===== config.mk =====
export PLATFORM = asap7
export DESIGN_NAME = claa_multiword_seq
export DESIGN_NICKNAME = d
export VERILOG_FILES = /design/src/rtl/claa_seq_pkg.sv /design/src/rtl/claa_multiword_seq_adder.sv /design/src/rtl/claa_multiword_seq.sv
export SDC_FILE = /design/constraint.sdc
export NUM_CORES = 1
export LEC_CHECK = 0
export BUFFER_PORTS_ARGS = -buffer_cell BUFx4_ASAP7_75t_R
export CAP_MARGIN = 20
export CORE_MARGIN = 2.5
export CORE_UTILIZATION = 50
export CORNER = TC
export DETAILED_ROUTE_END_ITERATION = 6
export HOLD_SLACK_MARGIN = 2.0
export PLACE_DENSITY = 0.72
export SETUP_SLACK_MARGIN = 30.0
export SKIP_LAST_GASP = 1
export SLEW_MARGIN = 25
export SYNTH_ARGS = -nofsm -noshare
export SYNTH_HDL_FRONTEND = slang
export SYNTH_SLANG_ARGS = --single-unit

===== constraint.sdc =====
# times in ps, capacitances in fF
create_clock -name clk -period 925 [get_ports clk]
set_input_delay 185 -clock clk [delete_from_list [all_inputs] [get_ports clk]]
set_output_delay 185 -clock clk [all_outputs]
set_load 1 [all_outputs]

===== src/rtl/claa_seq_pkg.sv =====
// Shared definitions for the multi-word carry-look-ahead sequencer.
//   WORD_W  : width of one adder slice (bits processed per cycle)
//   state_t : sequencer state encoding. The fourth code is unused and
//             recovers to IDLE.
package claa_seq_pkg;

   localparam int WORD_W = 16;

   typedef enum logic [1:0] {
      IDLE = 2'd0,
      RUN  = 2'd1,
      DONE = 2'd2
   } state_t;

endpackage


===== src/rtl/claa_multiword_seq_adder.sv =====
// Carry_Look_Ahead_Adder_16bit: 16-bit two-level carry-look-ahead adder.
// The adder is split into four 4-bit groups. Carries inside a group come
// from that group's generate/propagate terms. Group carries come from
// expanded group G/P terms, so no carry ripples from one group to the next.
//   a, b : addends
//   cin  : carry into bit 0
//   s    : sum
//   cout : carry out of bit 15
module Carry_Look_Ahead_Adder_16bit (
   input  logic [15:0] a,
   input  logic [15:0] b,
   input  logic        cin,
   output logic [15:0] s,
   output logic        cout
);

   localparam int GRP    = 4;
   localparam int GRPS   = 16 / GRP;

   logic [15:0]     g, p;
   logic [GRPS-1:0] gg, gp;
   logic [GRPS:0]   gc;
   logic [15:0]     c;

   assign g = a & b;
   assign p = a ^ b;

   // Group generate/propagate terms.
   genvar j;
   generate
      for (j = 0; j < GRPS; j++) begin : g_grp
         assign gp[j] = &p[j*GRP +: GRP];
         assign gg[j] = g[j*GRP+3]
                      | (p[j*GRP+3] & g[j*GRP+2])
                      | (p[j*GRP+3] & p[j*GRP+2] & g[j*GRP+1])
                      | (p[j*GRP+3] & p[j*GRP+2] & p[j*GRP+1] & g[j*GRP]);
      end
   endgenerate

   // Look-ahead unit: each group carry is written directly in terms of cin.
   assign gc[0] = cin;
   assign gc[1] = gg[0] | (gp[0] & cin);
   assign gc[2] = gg[1] | (gp[1] & gg[0]) | (gp[1] & gp[0] & cin);
   assign gc[3] = gg[2] | (gp[2] & gg[1]) | (gp[2] & gp[1] & gg[0])
                | (gp[2] & gp[1] & gp[0] & cin);
   assign gc[4] = gg[3] | (gp[3] & gg[2]) | (gp[3] & gp[2] & gg[1])
                | (gp[3] & gp[2] & gp[1] & gg[0])
                | (gp[3] & gp[2] & gp[1] & gp[0] & cin);

   // In-group carries.
   always_comb begin
      c = '0;
      for (int k = 0; k < GRPS; k++) begin
         c[k*GRP]   = gc[k];
         c[k*GRP+1] = g[k*GRP] | (p[k*GRP] & gc[k]);
         c[k*GRP+2] = g[k*GRP+1] | (p[k*GRP+1] & g[k*GRP])
                    | (p[k*GRP+1] & p[k*GRP] & gc[k]);
         c[k*GRP+3] = g[k*GRP+2] | (p[k*GRP+2] & g[k*GRP+1])
                    | (p[k*GRP+2] & p[k*GRP+1] & g[k*GRP])
                    | (p[k*GRP+2] & p[k*GRP+1] & p[k*GRP] & gc[k]);
      end
   end

   assign s    = p ^ c;
   assign cout = gc[GRPS];

endmodule


===== src/rtl/claa_multiword_seq.sv =====
// claa_multiword_seq: wide add/subtract that time-multiplexes one 16-bit
// carry-look-ahead adder. It handles one word per cycle, least significant
// word first. A carry flop passes the carry from each word to the next.
//   clk, rst        : clock, synchronous active-high reset
//   start           : request, sampled only in IDLE together with sub/cin/a/b
//   sub             : 1 = a - b, 0 = a + b + cin
//   cin             : add carry-in (ignored for subtract)
//   a, b            : WORDS*16-bit operands
//   busy            : high in RUN and DONE
//   done            : one-cycle result-valid pulse
//   s, cout, ovf    : result, carry out (1 = no borrow on subtract), and
//                     signed overflow
module claa_multiword_seq
   import claa_seq_pkg::*;
#(
   parameter int WORDS = 4
) (
   input  logic                    clk,
   input  logic                    rst,
   input  logic                    start,
   input  logic                    sub,
   input  logic                    cin,
   input  logic [WORDS*WORD_W-1:0] a,
   input  logic [WORDS*WORD_W-1:0] b,
   output logic                    busy,
   output logic                    done,
   output logic [WORDS*WORD_W-1:0] s,
   output logic                    cout,
   output logic                    ovf
);

   localparam int W  = WORDS * WORD_W;
   localparam int IW = $clog2(WORDS);
   localparam logic [IW-1:0] LAST = IW'(WORDS - 1);

   state_t          state, state_nxt;
   logic [W-1:0]    opa, opb;
   logic            carry;
   logic [IW-1:0]   idx;
   logic [WORD_W-1:0] add_a, add_b, add_s;
   logic            add_cout;
   logic            last;

   // The adder reads only registered operands, so no input reaches an
   // output combinationally.
   assign add_a = opa[idx*WORD_W +: WORD_W];
   assign add_b = opb[idx*WORD_W +: WORD_W];
   assign last  = (idx == LAST);

   Carry_Look_Ahead_Adder_16bit u_add (
      .a    (add_a),
      .b    (add_b),
      .cin  (carry),
      .s    (add_s),
      .cout (add_cout)
   );

   // State register.
   always_ff @(posedge clk) begin
      if (rst) state <= IDLE;
      else     state <= state_nxt;
   end

   // Next-state logic.
   always_comb begin
      state_nxt = IDLE;
      case (state)
         IDLE:    state_nxt = start ? RUN : IDLE;
         RUN:     state_nxt = last ? DONE : RUN;
         DONE:    state_nxt = IDLE;
         default: state_nxt = IDLE;
      endcase
   end

   // Outputs decoded from state.
   always_comb begin
      busy = 1'b0;
      done = 1'b0;
      case (state)
         RUN:     busy = 1'b1;
         DONE:    begin busy = 1'b1; done = 1'b1; end
         default: ;
      endcase
   end

   // Datapath. Subtract is a + ~b + 1: b is inverted when it is latched, and
   // the carry flop is preset to 1.
   always_ff @(posedge clk) begin
      if (rst) begin
         opa   <= '0;
         opb   <= '0;
         carry <= 1'b0;
         idx   <= '0;
         s     <= '0;
         cout  <= 1'b0;
         ovf   <= 1'b0;
      end else begin
         case (state)
            IDLE: if (start) begin
               opa   <= a;
               opb   <= sub ? ~b : b;
               carry <= sub | cin;
               idx   <= '0;
               s     <= '0;
               cout  <= 1'b0;
               ovf   <= 1'b0;
            end
            RUN: begin
               s[idx*WORD_W +: WORD_W] <= add_s;
               carry <= add_cout;
               if (last) begin
                  // idx is held here so it never wraps.
                  cout <= add_cout;
                  ovf  <= (opa[W-1] == opb[W-1]) && (add_s[WORD_W-1] != opa[W-1]);
               end else begin
                  idx <= idx + 1'b1;
               end
            end
            default: ;
         endcase
      end
   end

endmodule


===== asap7_excerpts/config.mk =====
# Some lines of asap7/config.mk
# The design's config.mk overrides what is set with ?=.
export DONT_USE_CELLS          = *x1p*_ASAP7* *xp*_ASAP7*
export DONT_USE_CELLS          += SDF* ICG*
export PLACE_DENSITY ?= 0.60
export MIN_ROUTING_LAYER       ?= M2
export MIN_CLK_ROUTING_LAYER   ?= M4
export MAX_ROUTING_LAYER       ?= M7

===== asap7_excerpts/tech.lef =====
# Some lines of asap7/lef/asap7_tech_1x_201209.lef
LAYER M1
  TYPE ROUTING ;
  DIRECTION VERTICAL ;
  PITCH 0.036 ;
  WIDTH 0.018 ;
END M1
LAYER M2
  TYPE ROUTING ;
  DIRECTION HORIZONTAL ;
  WIDTH 0.018 ;
  PITCH 0.045 0.036 ;
END M2
LAYER M3
  TYPE ROUTING ;
  DIRECTION VERTICAL ;
  PITCH 0.036 ;
  WIDTH 0.018 ;
END M3
LAYER M4
  TYPE ROUTING ;
  DIRECTION HORIZONTAL ;
  PITCH 0.048 ;
  WIDTH 0.024 ;
END M4
LAYER M5
  TYPE ROUTING ;
  DIRECTION VERTICAL ;
  PITCH 0.048 ;
  WIDTH 0.024 ;
END M5
LAYER M6
  TYPE ROUTING ;
  DIRECTION HORIZONTAL ;
  PITCH 0.064 ;
  WIDTH 0.032 ;
END M6
LAYER M7
  TYPE ROUTING ;
  DIRECTION VERTICAL ;
  PITCH 0.064 ;
  WIDTH 0.032 ;
  TYPE ROUTING ;
  DIRECTION VERTICAL ;
END M7
# Some lines of asap7/lef/asap7sc7p5t_28_R_1x_220121a.lef
SITE asap7sc7p5t
  CLASS CORE ;
  SIZE 0.054 BY 0.270 ;
END asap7sc7p5t

===== asap7_excerpts/setRC.tcl =====
# Some lines of asap7/setRC.tcl
# Resistance in kohm and capacitance in fF, per um of wire. Final timing uses extracted values instead.
set_layer_rc -layer M2 -resistance 4.62311E-02 -capacitance 1.84542E-01
set_layer_rc -layer M3 -resistance 3.63251E-02 -capacitance 1.53955E-01
set_layer_rc -layer M4 -resistance 2.03083E-02 -capacitance 1.89434E-01
set_layer_rc -layer M5 -resistance 1.93005E-02 -capacitance 1.71593E-01
set_layer_rc -layer M6 -resistance 1.18619E-02 -capacitance 1.76146E-01
set_layer_rc -layer M7 -resistance 1.25311E-02 -capacitance 1.47030E-01
set_wire_rc -signal -resistance 3.23151E-02 -capacitance 1.73323E-01
set_wire_rc -clock -resistance 5.13971E-02 -capacitance 1.44549E-01

===== asap7_excerpts/cells.lib =====
/* Parts of the Liberty data used for synthesis and timing (excerpt, values as in the source).
   Cells: for some kinds of gate, the type with the most total area after synthesis (run 1). It also
   covers part of the worst setup path after layout (run 1). Some of that path's arcs have their
   delay table, with only the index points near the path's slews and loads. Where several tables fit
   an arc's edges, the slowest sets its delay; tables that set no delay on this path are left out.
   All files have the units and conditions of the first. Everything else is left out. */
/* asap7/lib/NLDM/asap7sc7p5t_AO_RVT_TT_nldm_211120.lib.gz */
library (asap7sc7p5t_AO_RVT_TT_nldm_211120) {
  delay_model : table_lookup;
  capacitive_load_unit (1,ff);
  leakage_power_unit : "1pW";
  time_unit : "1ps";
  voltage_unit : "1V";
  input_threshold_pct_fall : 50;
  input_threshold_pct_rise : 50;
  nom_temperature : 25;
  nom_voltage : 0.7;
  output_threshold_pct_fall : 50;
  output_threshold_pct_rise : 50;
  slew_lower_threshold_pct_fall : 10;
  slew_lower_threshold_pct_rise : 10;
  slew_upper_threshold_pct_fall : 90;
  slew_upper_threshold_pct_rise : 90;
  operating_conditions (PVT_0P7V_25C) {
    process : 1;
    temperature : 25;
    voltage : 0.7;
  }
  lu_table_template (delay_template_7x7_x1) {
    variable_1 : input_net_transition;
    variable_2 : total_output_net_capacitance;
  }
  cell (AOI211x1_ASAP7_75t_R) {
    area : 0.17496;
    pin (Y) {
      direction : output;
      function : "(!A1 * !B * !C) + (!A2 * !B * !C)";
      timing () {
        related_pin : "C";
        timing_sense : negative_unate;
        timing_type : combinational;
        when : "(!A1 * A2 * !B)";
        cell_rise (delay_template_7x7_x1) {
          index_1 ("10, 20, 40");
          index_2 ("1.44, 2.88, 5.76");
          values ( \
            "17.7843, 26.2581, 42.9843", \
            "20.7176, 29.0592, 45.8509", \
            "26.1883, 35.379, 52.1181" \
          );
        }
      }
    }
    pin (A1) {
      direction : input;
      capacitance : 0.821352;
      rise_capacitance : 0.813361;
      fall_capacitance : 0.821352;
    }
    pin (A2) {
      direction : input;
      capacitance : 0.905058;
      rise_capacitance : 0.889274;
      fall_capacitance : 0.905058;
    }
    pin (B) {
      direction : input;
      capacitance : 0.880672;
      rise_capacitance : 0.866963;
      fall_capacitance : 0.880672;
    }
    pin (C) {
      direction : input;
      capacitance : 0.96419;
      rise_capacitance : 0.96419;
      fall_capacitance : 0.96351;
    }
  }
}
/* asap7/lib/NLDM/asap7sc7p5t_INVBUF_RVT_TT_nldm_220122.lib.gz */
library (asap7sc7p5t_INVBUF_RVT_TT_nldm_211120) {
  lu_table_template (delay_template_7x7_x1) {
    variable_1 : input_net_transition;
    variable_2 : total_output_net_capacitance;
  }
  cell (BUFx3_ASAP7_75t_R) {
    area : 0.08748;
    pin (Y) {
      direction : output;
      function : "A";
      timing () {
        related_pin : "A";
        timing_sense : positive_unate;
        timing_type : combinational;
        cell_rise (delay_template_7x7_x1) {
          index_1 ("80, 160, 320");
          index_2 ("23.04, 46.08");
          values ( \
            "62.842, 93.3083", \
            "72.6131, 103.187", \
            "85.4655, 115.86" \
          );
        }
      }
    }
    pin (A) {
      direction : input;
      capacitance : 0.62959;
      rise_capacitance : 0.62959;
      fall_capacitance : 0.629566;
    }
  }
  cell (INVx1_ASAP7_75t_R) {
    area : 0.04374;
    pin (Y) {
      direction : output;
      function : "!A";
      timing () {
        related_pin : "A";
        timing_sense : negative_unate;
        timing_type : combinational;
        cell_fall (delay_template_7x7_x1) {
          index_1 ("40, 80");
          index_2 ("0.72, 1.44");
          values ( \
            "13.269, 17.8226", \
            "17.3575, 23.7179" \
          );
        }
      }
    }
    pin (A) {
      direction : input;
      capacitance : 0.619928;
      rise_capacitance : 0.619928;
      fall_capacitance : 0.619647;
    }
  }
}
/* asap7/lib/NLDM/asap7sc7p5t_OA_RVT_TT_nldm_211120.lib.gz */
library (asap7sc7p5t_OA_RVT_TT_nldm_211120) {
  lu_table_template (delay_template_7x7_x1) {
    variable_1 : input_net_transition;
    variable_2 : total_output_net_capacitance;
  }
  cell (OA211x2_ASAP7_75t_R) {
    area : 0.11664;
    leakage_power () {
      value : 158.446;
    }
    pin (Y) {
      direction : output;
      function : "(A1 * B * C) + (A2 * B * C)";
      timing () {
        related_pin : "B";
        timing_sense : positive_unate;
        timing_type : combinational;
        when : "(A1 * A2 * C)";
        cell_fall (delay_template_7x7_x1) {
          index_1 ("10, 20, 40");
          index_2 ("1.44, 2.88, 5.76");
          values ( \
            "36.8354, 40.8781, 47.2683", \
            "40.1358, 44.159, 50.5925", \
            "47.7278, 51.6978, 58.1822" \
          );
        }
      }
    }
    pin (A1) {
      direction : input;
      capacitance : 0.488092;
      rise_capacitance : 0.483123;
      fall_capacitance : 0.488092;
    }
    pin (A2) {
      direction : input;
      capacitance : 0.516908;
      rise_capacitance : 0.516651;
      fall_capacitance : 0.516908;
    }
    pin (B) {
      direction : input;
      capacitance : 0.393812;
      rise_capacitance : 0.393812;
      fall_capacitance : 0.387549;
    }
    pin (C) {
      direction : input;
      capacitance : 0.404454;
      rise_capacitance : 0.404454;
      fall_capacitance : 0.395856;
    }
  }
}
/* asap7/lib/NLDM/asap7sc7p5t_SEQ_RVT_TT_nldm_220123.lib */
library (asap7sc7p5t_SEQ_RVT_TT_nldm_220123) {
  lu_table_template (delay_template_7x7) {
    variable_1 : input_net_transition;
    variable_2 : total_output_net_capacitance;
  }
  cell (DFFHQNx1_ASAP7_75t_R) {
    area : 0.2916;
    leakage_power () {
      value : 229.737;
    }
    pin (QN) {
      direction : output;
      function : "IQN";
    }
    pin (CLK) {
      direction : input;
      capacitance : 0.474736;
      rise_capacitance : 0.474467;
      fall_capacitance : 0.474736;
    }
    pin (D) {
      direction : input;
      capacitance : 0.558822;
      rise_capacitance : 0.558822;
      fall_capacitance : 0.555706;
    }
    ff (IQN,IQNN) {
      clocked_on : "CLK";
      next_state : "!D";
    }
  }
  cell (DFFHQNx3_ASAP7_75t_R) {
    area : 0.32076;
    pin (QN) {
      direction : output;
      function : "IQN";
      timing () {
        related_pin : "CLK";
        timing_sense : non_unate;
        timing_type : rising_edge;
        cell_rise (delay_template_7x7) {
          index_1 ("20, 40");
          index_2 ("23.04, 46.08");
          values ( \
            "107.512, 140.142", \
            "112.953, 145.583" \
          );
        }
      }
    }
    pin (CLK) {
      direction : input;
      capacitance : 0.475262;
      rise_capacitance : 0.475262;
      fall_capacitance : 0.474992;
    }
    pin (D) {
      direction : input;
      capacitance : 0.55868;
      rise_capacitance : 0.55868;
      fall_capacitance : 0.555974;
    }
    ff (IQN,IQNN) {
      clocked_on : "CLK";
      next_state : "!D";
    }
  }
}
/* asap7/lib/NLDM/asap7sc7p5t_SIMPLE_RVT_TT_nldm_211120.lib.gz */
library (asap7sc7p5t_SIMPLE_RVT_TT_nldm_211120) {
  lu_table_template (delay_template_7x7_x1) {
    variable_1 : input_net_transition;
    variable_2 : total_output_net_capacitance;
  }
  cell (AND2x2_ASAP7_75t_R) {
    area : 0.08748;
    pin (Y) {
      direction : output;
      function : "(A * B)";
      timing () {
        related_pin : "B";
        timing_sense : positive_unate;
        timing_type : combinational;
        cell_fall (delay_template_7x7_x1) {
          index_1 ("10, 20, 40");
          index_2 ("1.44, 2.88, 5.76");
          values ( \
            "20.6979, 23.8095, 29.1045", \
            "24.3725, 27.4639, 32.7735", \
            "30.8326, 34.0313, 39.3245" \
          );
        }
      }
    }
    pin (A) {
      direction : input;
      capacitance : 0.483326;
      rise_capacitance : 0.483326;
      fall_capacitance : 0.470103;
    }
    pin (B) {
      direction : input;
      capacitance : 0.526322;
      rise_capacitance : 0.526025;
      fall_capacitance : 0.526322;
    }
  }
  cell (NAND2x1_ASAP7_75t_R) {
    area : 0.08748;
    leakage_power () {
      value : 91.2355;
    }
    pin (Y) {
      direction : output;
      function : "(!A) + (!B)";
      timing () {
        related_pin : "B";
        timing_sense : negative_unate;
        timing_type : combinational;
        cell_fall (delay_template_7x7_x1) {
          index_1 ("80, 160");
          index_2 ("0.72, 1.44");
          values ( \
            "15.9811, 21.3879", \
            "19.2702, 26.6206" \
          );
        }
      }
    }
    pin (A) {
      direction : input;
      capacitance : 0.990183;
      rise_capacitance : 0.990183;
      fall_capacitance : 0.953971;
    }
    pin (B) {
      direction : input;
      capacitance : 0.990331;
      rise_capacitance : 0.988843;
      fall_capacitance : 0.990331;
    }
  }
}

After elaboration in Yosys (flattened, before gate mapping). Cells that the tools add are included. W data, S select, Z words.

Shift operators: 4. Reductions and logical operators: 12. Add/subtract/negate cells: 2. Mux-type cells: 19. Equal/unequal tests: 8. Bitwise gates (word level): 123.

Operator list (number): $mux W64 (2); $pmux W64 S2 (1); $shiftx A64 B7 Y16 (2); $and A1 B1 Y1 (72); $bwmux W64 (1); $not A64 Y64 (1); $shift A16 B34 Y64 const A (1); $shiftx A16 B34 Y64 (1); $or A1 B1 Y1 (47); $neg A6 Y34 (1); $xor A16 B16 Y16 (2); $and A16 B16 Y16 (1); $reduce_and A4 Y1 (4); $pmux W2 S2 (2); $mux W1 (7); $mux W2 (3); $ne A2 B2 Y1 const B (3); $pmux W1 S2 (3); $reduce_and A3 Y1 (2); $eq A2 B2 Y1 const B (2); $reduce_and A2 Y1 (2); $add A2 B1 Y2 const B (1); $eq A2 B1 Y1 const B (1); $logic_not A2 Y1 (1); 5 further kinds (5).

Word-level logic and storage cells: 176. Bits of input ports: 133. Output and inout port bits: 68. Flip-flop bits (word level): 199.

Depth between registers and ports, before layout. Gate-level depths: netlist (run 1).

Depth in word-level cells: 17. Depth in mapped cells: 18. Depth with buffers taken out: 14.

Modules after synthesis. A second synthesis (run 1) with hierarchy kept.

Cell total of the unflattened synthesis: 1097. Area total of the unflattened synthesis: 146.267 um^2.

By module, submodules not included: claa_multiword_seq (cells an instance 1001, seq. area each 58.028 um^2, area each 135.069 um^2, times used 1); Carry_Look_Ahead_Adder_16bit (cells an instance 96, seq. area each 0.000 um^2, area each 11.197 um^2, times used 1).

Least setup slack after synthesis (run 1). OpenSTA, ideal clock, no wires.

Path kind: reg2reg. Start: register idx[1]. End: register s[60]. Clock period less this slack: 514.6 ps. Setup time: 20.5 ps. Data arrival time: 494.1 ps. Slack: 410.4 ps. Path buffers: 3. Stages on the path, launching flop included: 16. Required time: 904.5 ps. Cell sequence: DFFHQNx1 BUFx6f BUFx3 NAND2x1 OA211x2 NOR2x1 XNOR2x2 AOI211x1 OA211x2 AO221x1 BUFx6f INVx1 OR3x1 AND2x2 FAx1 AO22x1.

Word-level cells in the longest chain between the ends: 16. Elaborated cells on any way between the ends: 112. Classes of those cells: 1 x add/sub; 4 x shift; 2 x mux; 102 x bitwise; 3 x reduce/logical.

RTL lines: start: declaration (RTL line claa_multiword_seq.sv:39) `logic [IW-1:0] idx;`; start signal: assignment (RTL line claa_multiword_seq.sv:116) `idx <= idx + 1'b1;`; $shiftx A64 B7 Y16 (on tied branches) (RTL line claa_multiword_seq.sv:46, claa_multiword_seq.sv:47); $xor A16 B16 Y16 / $and A16 B16 Y16 (equally long branches) (RTL line claa_multiword_seq_adder.sv:26, claa_multiword_seq_adder.sv:25); $and A1 B1 Y1 (on tied branches) (RTL line claa_multiword_seq_adder.sv:34, claa_multiword_seq_adder.sv:35, claa_multiword_seq_adder.sv:36); $or A1 B1 Y1 (tied with other cells) (RTL line claa_multiword_seq_adder.sv:34) `| (p[j*GRP+3] & g[j*GRP+2])`; $or A1 B1 Y1 / $and A1 B1 Y1 (equally long branches) (RTL line claa_multiword_seq_adder.sv:35, claa_multiword_seq_adder.sv:36); $or A1 B1 Y1 (RTL line claa_multiword_seq_adder.sv:36) `| (p[j*GRP+3] & p[j*GRP+2] & p[j*GRP+1] & g[j*GRP]);`; $and A1 B1 Y1 (RTL line claa_multiword_seq_adder.sv:44) `assign gc[3] = gg[2] | (gp[2] & gg[1]) | (gp[2] & gp[1] & gg[0])`; $or A1 B1 Y1 (2 in series) (RTL line claa_multiword_seq_adder.sv:44); $or A1 B1 Y1 (RTL line claa_multiword_seq_adder.sv:45) `| (gp[2] & gp[1] & gp[0] & cin);`; $and A1 B1 Y1 (on tied branches) (RTL line claa_multiword_seq_adder.sv:55, claa_multiword_seq_adder.sv:57, claa_multiword_seq_adder.sv:60); $or A1 B1 Y1 (on tied branches) (RTL line claa_multiword_seq_adder.sv:55, claa_multiword_seq_adder.sv:57, claa_multiword_seq_adder.sv:60); $xor A16 B16 Y16 (RTL line claa_multiword_seq_adder.sv:64) `assign s = p ^ c;`; $shiftx A16 B34 Y64 (RTL line claa_multiword_seq.sv:109) `s[idx*WORD_W +: WORD_W] <= add_s;`; $bwmux W64 (*) (RTL line claa_multiword_seq.sv:109); $pmux W64 S2 (*) (RTL line claa_multiword_seq.sv:98) `case (state)`; end signal: indexed assignment (RTL line claa_multiword_seq.sv:109); end: declaration (RTL line claa_multiword_seq.sv:27) `output logic [WORDS*WORD_W-1:0] s,`.

Mark *: on every way between the ends. The rest lies on a longest branch, timed or not. A chain may end at the register's enable or synchronous reset.

Worst setup path in the final report (run 1).
Start: register idx[1]. End: register s[12].

The elaborated chain is that of the path after synthesis.

Use of the excerpt's cells after synthesis (run 1).
Instances and area: DFFHQNx1 (number 199, area 58.028 um^2); OA211x2 (number 177, area 20.645 um^2); NAND2x1 (number 191, area 16.709 um^2); INVx1 (number 136, area 5.949 um^2); AND2x2 (number 19, area 1.662 um^2); AOI211x1 (number 5, area 0.875 um^2); BUFx3 (number 7, area 0.612 um^2); other types (31) (number 495, area 55.083 um^2); all cells (number 1229, area 159.564 um^2).

Cell delays on the worst setup path of the routed design (run 1). Extracted parasitics: loads include the wires, and delays are computed at the effective capacitance, not at the whole load.

Path kind: reg2reg. Clock arrival at the launching flip-flop: 89.3 ps.

Arcs: DFFHQNx3 (timing arc CLK -> QN, edges rise -> rise, input wire delay 0.0 ps, slew at the input 21.7 ps, load capacitance 45.30 fF, cell delay 133.8 ps); BUFx3 (timing arc A -> Y, edges rise -> rise, input wire delay 14.7 ps, slew at the input 167.6 ps, load capacitance 25.88 fF, cell delay 74.3 ps); NAND2x1 (timing arc B -> Y, edges rise -> fall, input wire delay 5.4 ps, slew at the input 88.4 ps, load capacitance 0.52 fF, cell delay 14.8 ps); OA211x2 (timing arc B -> Y, edges fall -> fall, input wire delay 0.1 ps, slew at the input 19.6 ps, load capacitance 1.06 fF, cell delay 39.0 ps); NOR2x1 (timing arc B -> Y, edges fall -> rise, input wire delay 0.1 ps, slew at the input 15.7 ps, load capacitance 4.35 fF, cell delay 25.8 ps); XNOR2x2 (timing arc B -> Y, edges rise -> fall, input wire delay 0.3 ps, slew at the input 43.4 ps, load capacitance 4.96 fF, cell delay 50.3 ps); AOI211x1 (timing arc C -> Y, edges fall -> rise, input wire delay 0.6 ps, slew at the input 25.2 ps, load capacitance 1.95 fF, cell delay 25.1 ps); OA211x2 (timing arc A1 -> Y, edges rise -> rise, input wire delay 0.1 ps, slew at the input 36.5 ps, load capacitance 0.60 fF, cell delay 32.8 ps); AO221x1 (timing arc B1 -> Y, edges rise -> rise, input wire delay 0.0 ps, slew at the input 11.0 ps, load capacitance 7.61 fF, cell delay 53.2 ps); INVx1 (timing arc A -> Y, edges rise -> fall, input wire delay 1.9 ps, slew at the input 75.6 ps, load capacitance 0.63 fF, cell delay 16.2 ps); OR3x1 (timing arc A -> Y, edges fall -> fall, input wire delay 0.0 ps, slew at the input 18.8 ps, load capacitance 0.58 fF, cell delay 28.6 ps); AND2x2 (timing arc B -> Y, edges fall -> fall, input wire delay 0.0 ps, slew at the input 11.3 ps, load capacitance 1.53 fF, cell delay 21.3 ps); FAx1 (timing arc CI -> SN, edges fall -> fall, input wire delay 0.1 ps, slew at the input 10.3 ps, load capacitance 3.45 fF, cell delay 89.1 ps); NAND2x1 (timing arc A -> Y, edges fall -> rise, input wire delay 0.2 ps, slew at the input 104.0 ps, load capacitance 1.21 fF, cell delay 36.8 ps); AOI21x1 (timing arc A1 -> Y, edges rise -> fall, input wire delay 0.1 ps, slew at the input 37.1 ps, load capacitance 0.82 fF, cell delay 15.9 ps).

Data arrival time: 770.0 ps. Required time: 1004.4 ps. Slack: 234.3 ps.

==> impl_metrics.py, run 1 <==
metrics = {
    "run_status": {
        "status": "finished clean",
    },
    "worst_setup_path": {
        "crit_type": "reg -> reg",
        "crit_path_max_incr_delay_ps": 134,
        "arrival_ps": 770,
        "crit_required_ps": 1004,
        "crit_slowest_cell": "DFFHQNx3",
        "cp_top_family": "compound AO/OA/AOI/OAI gates",
        "rrSetupSlack_ps": 234,
        "end_kind": "register",
        "path_buf_inv": 2,
        "cp_max_fo": 54,
        "cp-start-kind": "register",
        "crit_chain": "BUFx3 -> NAND2x1 -> OA211x2 -> NOR2x1 -> XNOR2x2 -> AOI211x1 -> OA211x2 -> AO221x1 -> INVx1 -> OR3x1 -> AND2x2 -> FAx1 -> NAND2x1 -> AOI21x1",
    },
    "drt": {
        "routed_wirelength_um": 3764,
        "drtIter0Drc": 247,
        "drc": 0,
        "routed_via_density": 7.314,
        "ant_nets": 0,
        "first_pass_iters": 4,
        "wl_per_cell_um": 2.496,
        "vias": 11029,
    },
    "synth": {
        "synthesis.area_sq_um": 159.6,
        "synth_cell_type_count": 38,
        "yosysSeqAreaShare_pct": 36.37,
        "synth_adder_area_share_pct": 1.416,
        "syn_inst": 1229,
        "yosys_warnings": 1,
        "synth_xor_area_share_pct": 8.955,
        "yosys_most_used_dff": "DFFHQNx1",
        "avgSynthCellArea_sq_um": 0.1298,
        "synth_comb_area_leader": "compound AO/OA/AOI/OAI gates",
        "ys_ff_latch": 199,
        "synth_compound_area_share_pct": 23.99,
        "synth-simple-area-share_pct": 20.50,
        "synth_fp_nets": 1366,
        "synthArstFlopShare_pct": 0,
    },
    "floorplanning": {
        "rows": 65,
        "die_w_um": 22.86,
        "core_sq_um": 312.7,
        "initial_core_util_pct": 51.02,
        "die_area_sq_um": 522.8,
        "io_pins": 201,
        "die_h_um": 22.86,
    },
    "clocking": {
        "cts_hold_buf": 0,
        "clock-sinks": 199,
        "cts_root_buffer": "BUFx4",
        "cts.clk_slew.worst_paths_ps": 22,
        "cts_tree": "done",
        "cts-buffers-inserted": 17,
        "postCtsSetupRepairBufs": 0,
        "cts_resized": 0,
        "clk_path_buf_depth": 2,
        "htreeDepth": 4,
        "clk_latency_ps": 91,
    },
    "grt": {
        "grt_pass1_vias": 10193,
        "grt_first_pass_wirelength_um": 5654,
        "overflow": 0,
        "grtUsageTotal_pct": 8.443,
        "grt_max_degree": 168,
    },
    "finish": {
        "num-fill-cells": 1632,
        "instances_no_fill": 1508,
        "fin_nets": 1502,
        "final_layout_size_suffix_gt1_share_pct": 44.56,
        "utilization_pct": 59.72,
        "syn_to_final_growth_pct": 17.06,
        "diodes": 0,
        "fin_area_sq_um": 186.8,
    },
    "power": {
        "leakagePower_nw": 172.7,
        "p_clk_share_pct": 32.9,
        "powerDensity_mw_per_mm2": 3639,
        "switching_power_uw": 214.6,
        "p_comb_share_pct": 24.7,
        "switching_share_pct": 31.57,
        "peakVddDrop_mv": 1.382,
        "total_power_uw": 679.8,
        "seq_power_share_pct": 42.4,
        "p_int_uw": 465.0,
    },
    "timing": {
        "fin_tns_setup_ps": 0,
        "timing.fmax_mhz": 1448,
        "worst_pin_slew_ps": 207.0,
        "fin_crit_ps": 690.7,
        "setup_violations": 0,
        "fin_hold_ws_ps": 52.07,
        "finalCritPeriodShare_pct": 74.67,
        "finClkSkew_ps": 8.053,
        "worst_slack_ps": 234.3,
        "slew_viol_final": 0,
        "rsz0062_at_grt": "false",
        "finalHoldViolCount": 0,
        "relSlewSlack_pct": 35.30,
    },
    "run": {
        "drv_cap": 0,
    },
    "place": {
        "io_buffers": 200,
        "placed_cells": 1469,
        "dp_slack_ps": 250.9,
        "placed_cell_area_sq_um": 176.8,
        "gp_congestion": 0.5535,
        "dp_hpwl_um": 2796,
    },
    "worst_hold_path": {
        "holdCritPathClass": "reg -> reg",
    },
}
-- final cells by class --
| cell class | count | area, sq um | share of cell area (%) |
|---|---|---|---|
| well taps | 130 | 3.791 | 2.030 |
| flip-flops and latches | 199 | 58.06 | 31.08 |
| inverters | 138 | 6.094 | 3.263 |
| multi-input cells | 794 | 87.54 | 46.87 |
| repair buffers | 215 | 23.36 | 12.50 |
| clock inverters | 14 | 4.141 | 2.217 |
| clock buffers | 18 | 3.805 | 2.037 |
-- per-layer routing --
| metal | GRT usage [%] | wire length (um) |
|---|---|---|
| M7 | 0 | 0 |
| M6 | 0 | 0 |
| M5 | 4.568 | 312 |
| M4 | 3.548 | 328 |
| M3 | 15.66 | 1709 |
| M2 | 17.68 | 1414 |
-- registers in the layout, summed over array words and instances (netlist names) --
register  flops
state         2
carry         1
ovf           1
opa          64
s            64
opb          64
idx           2
cout          1
-- Yosys cell counts (2+ instances only) --
library cell  number  area [sq um]
XOR2x2            51         8.179
XNOR2x2           37         5.934
DFFHQNx1         199         58.03
AO221x1            2        0.2916
AO21x1            33         2.887
INVx1            136         5.949
OA21x2            14         1.429
NAND2x1          191         16.71
AOI21x1           32         3.732
BUFx12f            2        0.5249
MAJx2             11         1.443
BUFx4f             2        0.2333
AO211x2            8         1.866
OAI22x1            3        0.4374
BUFx3              7        0.6124
OR3x1             58         5.074
OA211x2          177         20.65
AND4x1             2        0.2041
AOI211x1           5        0.8748
OAI21x1           16         1.866
OA22x2             2        0.2916
OR2x2             39         3.412
OR4x1              5        0.5103
AO22x1            14         1.837
OA31x2             4        0.8748
BUFx2             84         6.124
INVx2              2        0.1166
FAx1               4        0.8165
NOR2x1            38         3.324
AO32x1             7        0.8165
BUFx6f             3        0.4374
AND2x2            19         1.662
AND3x1            17         1.487
-- logic make-up after synthesis --
family,after synthesis
fa+ha+maj,15
compound gates,319
xor+xnor,89
buf+inv,236
simple gates,371
flops,199
-- placed cells by master, fill, tap and decap left out, types with 16 or more instances in the layout --
master	netlist	final
AND2x2	19	19
AND3x1	17	17
AO21x1	33	33
AOI21x1	32	32
BUFx10	0	17
BUFx4	0	201
DFFHQNx1	199	198
INVx1	136	135
NAND2x1	191	191
NOR2x1	38	38
OA211x2	177	177
OAI21x1	16	16
OR2x2	39	39
OR3x1	58	58
XNOR2x2	37	37
XOR2x2	51	51
-- power by group through the flow --
stage	clock, mW	sequential (mW)	combinational (mW)
final	0.223	0.288	0.168
after global placement	0	0.299	0.163
after detailed placement	0	0.298	0.165
after global routing	0.232	0.289	0.176
after floorplan	0	0.296	0.133
after CTS	0.225	0.289	0.165
-- final timing paths --
check,startpoint,end,cells after the start
max,idx[1],s[12],14
min,s[53],s[53],1
max reg2reg,idx[1],s[12],14
min reg2reg,s[53],s[53],1
No activity file was read; power rests on OpenSTA's default activity.
==> run 2, diff against run 1 <==
- ABC_AREA: unset -> 1
- clock period: 925 -> 640 ps (I/O delays scaled with it)
==> impl_metrics.py, run 2 <==
metrics = {
    "run_status": {
        "status": "finished clean",
    },
    "finish": {
        "diodes": 0,
        "reg_top3": "opa x64, opb x64, s x64",
        "final_layout_size_suffix_gt1_share_pct": 38.13,
        "syn_to_final_growth_pct": 15.21,
        "fin_area_sq_um": 191.0,
        "fin_nets": 1590,
        "utilization_pct": 59.07,
        "final_common_cell": "BUFx4",
        "num-fill-cells": 1752,
        "layout_common_cells": "BUFx4, DFFHQNx1, INVx1",
    },
    "synth": {
        "synth.most_common_cell": "DFFHQNx1",
        "synth_comb_area_leader": "compound AO/OA/AOI/OAI gates",
        "synth_cell_type_count": 37,
        "synth-simple-area-share_pct": 19.67,
        "synth_top_cells_by_area": "DFFHQNx1, NAND2x1, NOR2x1",
        "yosysTopAreaCellShare_pct": 35.00,
        "yosys_warnings": 1,
        "syn_inst": 1305,
        "yosys_most_used_dff": "DFFHQNx1",
        "synth_fp_nets": 1442,
        "synthArstFlopShare_pct": 0,
        "yosysSeqAreaShare_pct": 35.00,
        "synthesis.area_sq_um": 165.8,
        "avgSynthCellArea_sq_um": 0.1270,
        "synth_adder_area_share_pct": 0.4925,
        "synth_top_area_cell": "DFFHQNx1",
        "synth_xor_area_share_pct": 9.225,
        "synth_compound_area_share_pct": 25.92,
        "ys_top_cells_by_count": "DFFHQNx1, INVx1, NAND2x1, NOR2x1, AOI21x1",
        "ys_ff_latch": 199,
    },
    "timing": {
        "worst_pin_slew_ps": 200.3,
        "rsz0062_at_grt": "false",
        "fin_crit_ps": 549.9,
        "finalHoldViolCount": 0,
        "slew_viol_final": 0,
        "fin_tns_setup_ps": 0,
        "timing.fmax_mhz": 1819,
        "finClkSkew_ps": 8.565,
        "relSlewSlack_pct": 37.41,
        "fin_hold_ws_ps": 52.09,
        "setup_violations": 0,
        "finalCritPeriodShare_pct": 85.92,
    },
    "clocking": {
        "clk_latency_ps": 91,
        "cts_tree": "done",
        "cts.clk_slew.worst_paths_ps": 19,
        "postCtsSetupRepairBufs": 0,
        "clock-sinks": 199,
        "clk_path_buf_depth": 2,
        "htreeDepth": 4,
        "cts_resized": 0,
        "cts_root_buffer": "BUFx4",
        "cts-buffers-inserted": 17,
        "cts_hold_buf": 0,
    },
    "power": {
        "powerDensity_mw_per_mm2": 5085,
        "leakagePower_nw": 172.7,
        "total_power_uw": 971.2,
        "peakVddDrop_mv": 1.999,
    },
    "floorplanning": {
        "die_w_um": 23.21,
        "initial_core_util_pct": 51.28,
        "die_h_um": 23.21,
        "rows": 66,
        "die_area_sq_um": 538.7,
        "io_pins": 201,
        "core_sq_um": 323.3,
    },
    "grt": {
        "grt_util_m2_pct": 17.79,
        "gr-max-usage-layer": "M2",
        "use_m3_pct": 16.10,
        "grtUsageTotal_pct": 8.388,
        "overflow": 0,
        "grt_max_degree": 134,
        "grt_pass1_vias": 10345,
        "grt_first_pass_wirelength_um": 5689,
        "use_m4_pct": 3.187,
    },
    "drt": {
        "drtIter0Drc": 289,
        "ant_nets": 0,
        "wl_m3_um": 1737,
        "routed_via_density": 6.919,
        "wl_per_cell_um": 2.358,
        "wl_m4_um": 358,
        "first_pass_iters": 4,
        "routed_wirelength_um": 3768,
        "wl_m2_um": 1406,
        "vias": 11057,
        "drc": 0,
    },
    "place": {
        "io_buffers": 200,
        "placed_cell_area_sq_um": 183.4,
        "dp_hpwl_um": 2970,
        "gp_congestion": 0.5601,
    },
    "worst_setup_path": {
        "crit_required_ps": 713,
        "crit_type": "reg -> reg",
        "arrival_ps": 623,
        "cp-start-kind": "register",
        "cp_max_fo": 18,
        "end_kind": "register",
    },
    "worst_hold_path": {
        "holdCritPathClass": "reg -> reg",
    },
    "run": {
        "drv_cap": 0,
    },
}
==> run 2: layout make-up <==
type	instances	area (sq um)	share of cell area [%]
Clock inverter	14	3.135	1.641
Timing Repair Buffer	213	22.48	11.77
Tap cell	132	3.849	2.015
Multi-Input combinational cell	840	91.69	48.01
Sequential cell	199	58.06	30.40
Clock buffer	18	3.572	1.870
Inverter	182	8.209	4.298
==> run 2: routing by layer <==
layer  vias to the layer above  part of all wire, %
M1                        4495                    -
M2                        5879                   37
M3                         538                   46
M4                         141                  9.5
M5                           4                  7.0
M6                           0                    0
M7                           -                    0
==> run 2: path summary, 6_finish.rpt <==
kind	depth (start not counted)	from	slack [ps]	end
max	13	idx[1]	90	s[44]
min	1	s[63]	52	s[63]
max reg2reg	13	idx[1]	90	s[44]
min reg2reg	1	s[63]	52	s[63]
==> run 2: kinds of logic after synthesis <==
kind of cell,count (synthesis)
buffers and inverters,266
AOI/OAI and AO/OA,380
and+or+nand+nor,361
xor gates and xnor gates,95
DFF,199
adders and majority gates,4
==> run 2: report_power, final <==
| part | switching (mW) | leakage (nW) | internal [mW] |
|---|---|---|---|
| Sequential | 0.0187 | 44.7 | 0.400 |
| Combinational | 0.141 | 121 | 0.125 |
| Clock | 0.155 | 7.28 | 0.131 |
==> run 2: critical path, cell delays in order (launching register included) <==
cell and delay, ps:
DFFHQNx2 99, BUFx3 61, NAND2x2 47, INVx1 57
AOI22x1 30, NAND2x1 15, NOR2x1 14, OAI21x1 14
AOI21x1 24, NOR2x2 22, NOR2x2 15, FAx1 69
AO32x1 39, AND2x2 21
==> run 2: stage by stage <==
step | std cells | setup slack [ps]
finish | 1598 | 90.12
global route | 1598 | 60.60
CTS | 1596 | 94.71
detailed placement | 1564 | 94.55
global placement | 1564 | 105.8
floorplan | 1305 | 214.6
==> run 3, diff against run 2 <==
- ABC_AREA: 1 -> unset
==> impl_metrics.py, run 3 (same netlist as run 1, synthesis figures left out) <==
metrics = {
    "run_status": {
        "status": "complete, but fails checks",
        "violations": "slew limit",
    },
    "power": {
        "p_comb_share_pct": 24.6,
        "leakagePower_nw": 172.2,
        "powerDensity_mw_per_mm2": 5342,
        "seq_power_share_pct": 42.1,
        "switching_power_uw": 292.7,
        "switching_share_pct": 29.56,
        "p_int_uw": 697.1,
        "peakVddDrop_mv": 1.871,
        "p_clk_share_pct": 33.3,
    },
    "finish": {
        "syn_to_final_growth_pct": 16.15,
        "num-fill-cells": 1662,
        "final_layout_size_suffix_gt1_share_pct": 44.56,
        "multiInputGateArea_sq_um": 87.54,
        "reg_top3": "opa x64, opb x64, s x64",
        "final_common_cell": "BUFx4",
        "diodes": 0,
        "regArea_sq_um": 58.06,
        "fin_nets": 1502,
        "layout_common_cells": "BUFx4, DFFHQNx1, NAND2x1",
    },
    "drt": {
        "first_pass_iters": 5,
        "drtIter0Drc": 394,
        "ant_nets": 0,
        "drc": 0,
        "routed_via_density": 7.376,
        "routed_wirelength_um": 3748,
        "vias": 11123,
        "wl_per_cell_um": 2.485,
    },
    "place": {
        "gp_congestion": 0.5539,
        "dp_hpwl_um": 2826,
        "io_buffers": 200,
    },
    "grt": {
        "overflow": 0,
        "grt_first_pass_wirelength_um": 5604,
        "gr-max-usage-layer": "M2",
        "use_m4_pct": 3.423,
        "grt_max_degree": 132,
        "grt_pass1_vias": 10173,
        "grtUsageTotal_pct": 8.406,
        "use_m3_pct": 16.01,
        "grt_util_m2_pct": 17.37,
    },
    "timing": {
        "relSlewSlack_pct": -1.955,
        "fin_tns_setup_ps": 0,
        "finalCritPeriodShare_pct": 88.31,
        "fin_crit_ps": 565.2,
        "finalHoldViolCount": 0,
        "timing.fmax_mhz": 1769,
        "worst_pin_slew_ps": 326.3,
        "fin_hold_ws_ps": 52.95,
        "rsz0062_at_grt": "false",
        "slew_viol_final": 19,
        "setup_violations": 0,
        "finClkSkew_ps": 7.538,
    },
    "worst_hold_path": {
        "min_path_cells": 1,
        "holdCritPathClass": "reg -> reg",
    },
    "clocking": {
        "htreeDepth": 4,
        "cts_root_buffer": "BUFx4",
        "cts_hold_buf": 0,
        "cts_tree": "done",
        "cts_resized": 0,
        "clk_latency_ps": 89,
        "clk_path_buf_depth": 2,
        "cts-buffers-inserted": 17,
        "cts.clk_slew.worst_paths_ps": 21,
        "postCtsSetupRepairBufs": 0,
        "clock-sinks": 199,
    },
    "floorplanning": {
        "core_sq_um": 312.7,
        "io_pins": 201,
        "die_h_um": 22.86,
        "die_w_um": 22.86,
        "rows": 65,
        "initial_core_util_pct": 51.02,
        "die_area_sq_um": 522.8,
    },
    "worst_setup_path": {
        "crit_required_ps": 710,
        "ff2ff_path_depth": 14,
        "cp_max_fo": 70,
        "crit_type": "reg -> reg",
        "cp-start-kind": "register",
        "end_kind": "register",
        "arrival_ps": 635,
    },
    "run": {
        "drv_cap": 0,
    },
}
==> run 3: cell types whose count changed in the layout (fill, tap and decap cells not counted), moves of 39 or more <==
cell     delta
OA21x2     -68
OA211x2   +113
OR3x1      +50
INVx1      -39
NOR2x1    -100
OAI21x1    -61
AOI21x1    -55
NAND2x1    +51
==> run 3: critical path: stages, from the launching register on <==
cell and delay, ps:
DFFHQNx3 78, BUFx6f 42, OA211x2 56, NOR2x1 27, XNOR2x2 51, AOI211x1 25
OA211x2 33, AO221x1 52, INVx1 16, OR3x1 29, AND2x2 22, FAx1 38
BUFx3 28, NAND2x1 12, AOI21x1 14
==> run 3: per-layer routing <==
layer	part of all wire, %	wire length, um
M2	37	1387
M5	7.8	291
M7	0	0
M4	8.9	333
M3	46	1735
M6	0	0
==> run 3: path summary, 6_finish.rpt <==
kind | from | end | slack, ps
max | idx[1] | s[28] | 75
min | s[53] | s[53] | 53
max reg2reg | idx[1] | s[28] | 75
min reg2reg | s[53] | s[53] | 53
==> run 3: area by class of cell <==
class,instances,share of cell area (%)
clock buffer,21,2.588
timing repair buffer,215,12.32
clock inverter,11,1.196
tap,130,2.045
multi-input combinational,794,47.23
inverter,138,3.288
sequential,199,31.33
==> run 3: power by group through the flow <==
stage / clock [mW] / sequential (mW) / combinational (mW)
2_1_floorplan: 0 / 0.427 / 0.193
3_3_place_gp: 0 / 0.431 / 0.239
3_5_place_dp: 0 / 0.431 / 0.241
4_1_cts: 0.330 / 0.417 / 0.242
5_1_grt: 0.341 / 0.418 / 0.254
6_report: 0.329 / 0.417 / 0.244
==> run 3: per-stage QoR <==
| stage | cells | power (mW) | setup slack [ps] | instance area, sq um | util (%) |
|---|---|---|---|---|---|
| floorplan | 1229 | 0.6199 | 125.4 | 159.6 | - |
| global placement | 1474 | 0.6703 | 56.86 | 177.8 | 56.85 |
| detailed placement | 1474 | 0.6716 | 44.79 | 177.8 | 56.85 |
| CTS | 1506 | 0.9894 | 36.42 | 184.8 | 59.09 |
| global route | 1508 | 1.013 | 62.99 | 185.3 | 59.26 |
| finish | 1508 | 0.9899 | 74.81 | 185.3 | 59.26 |
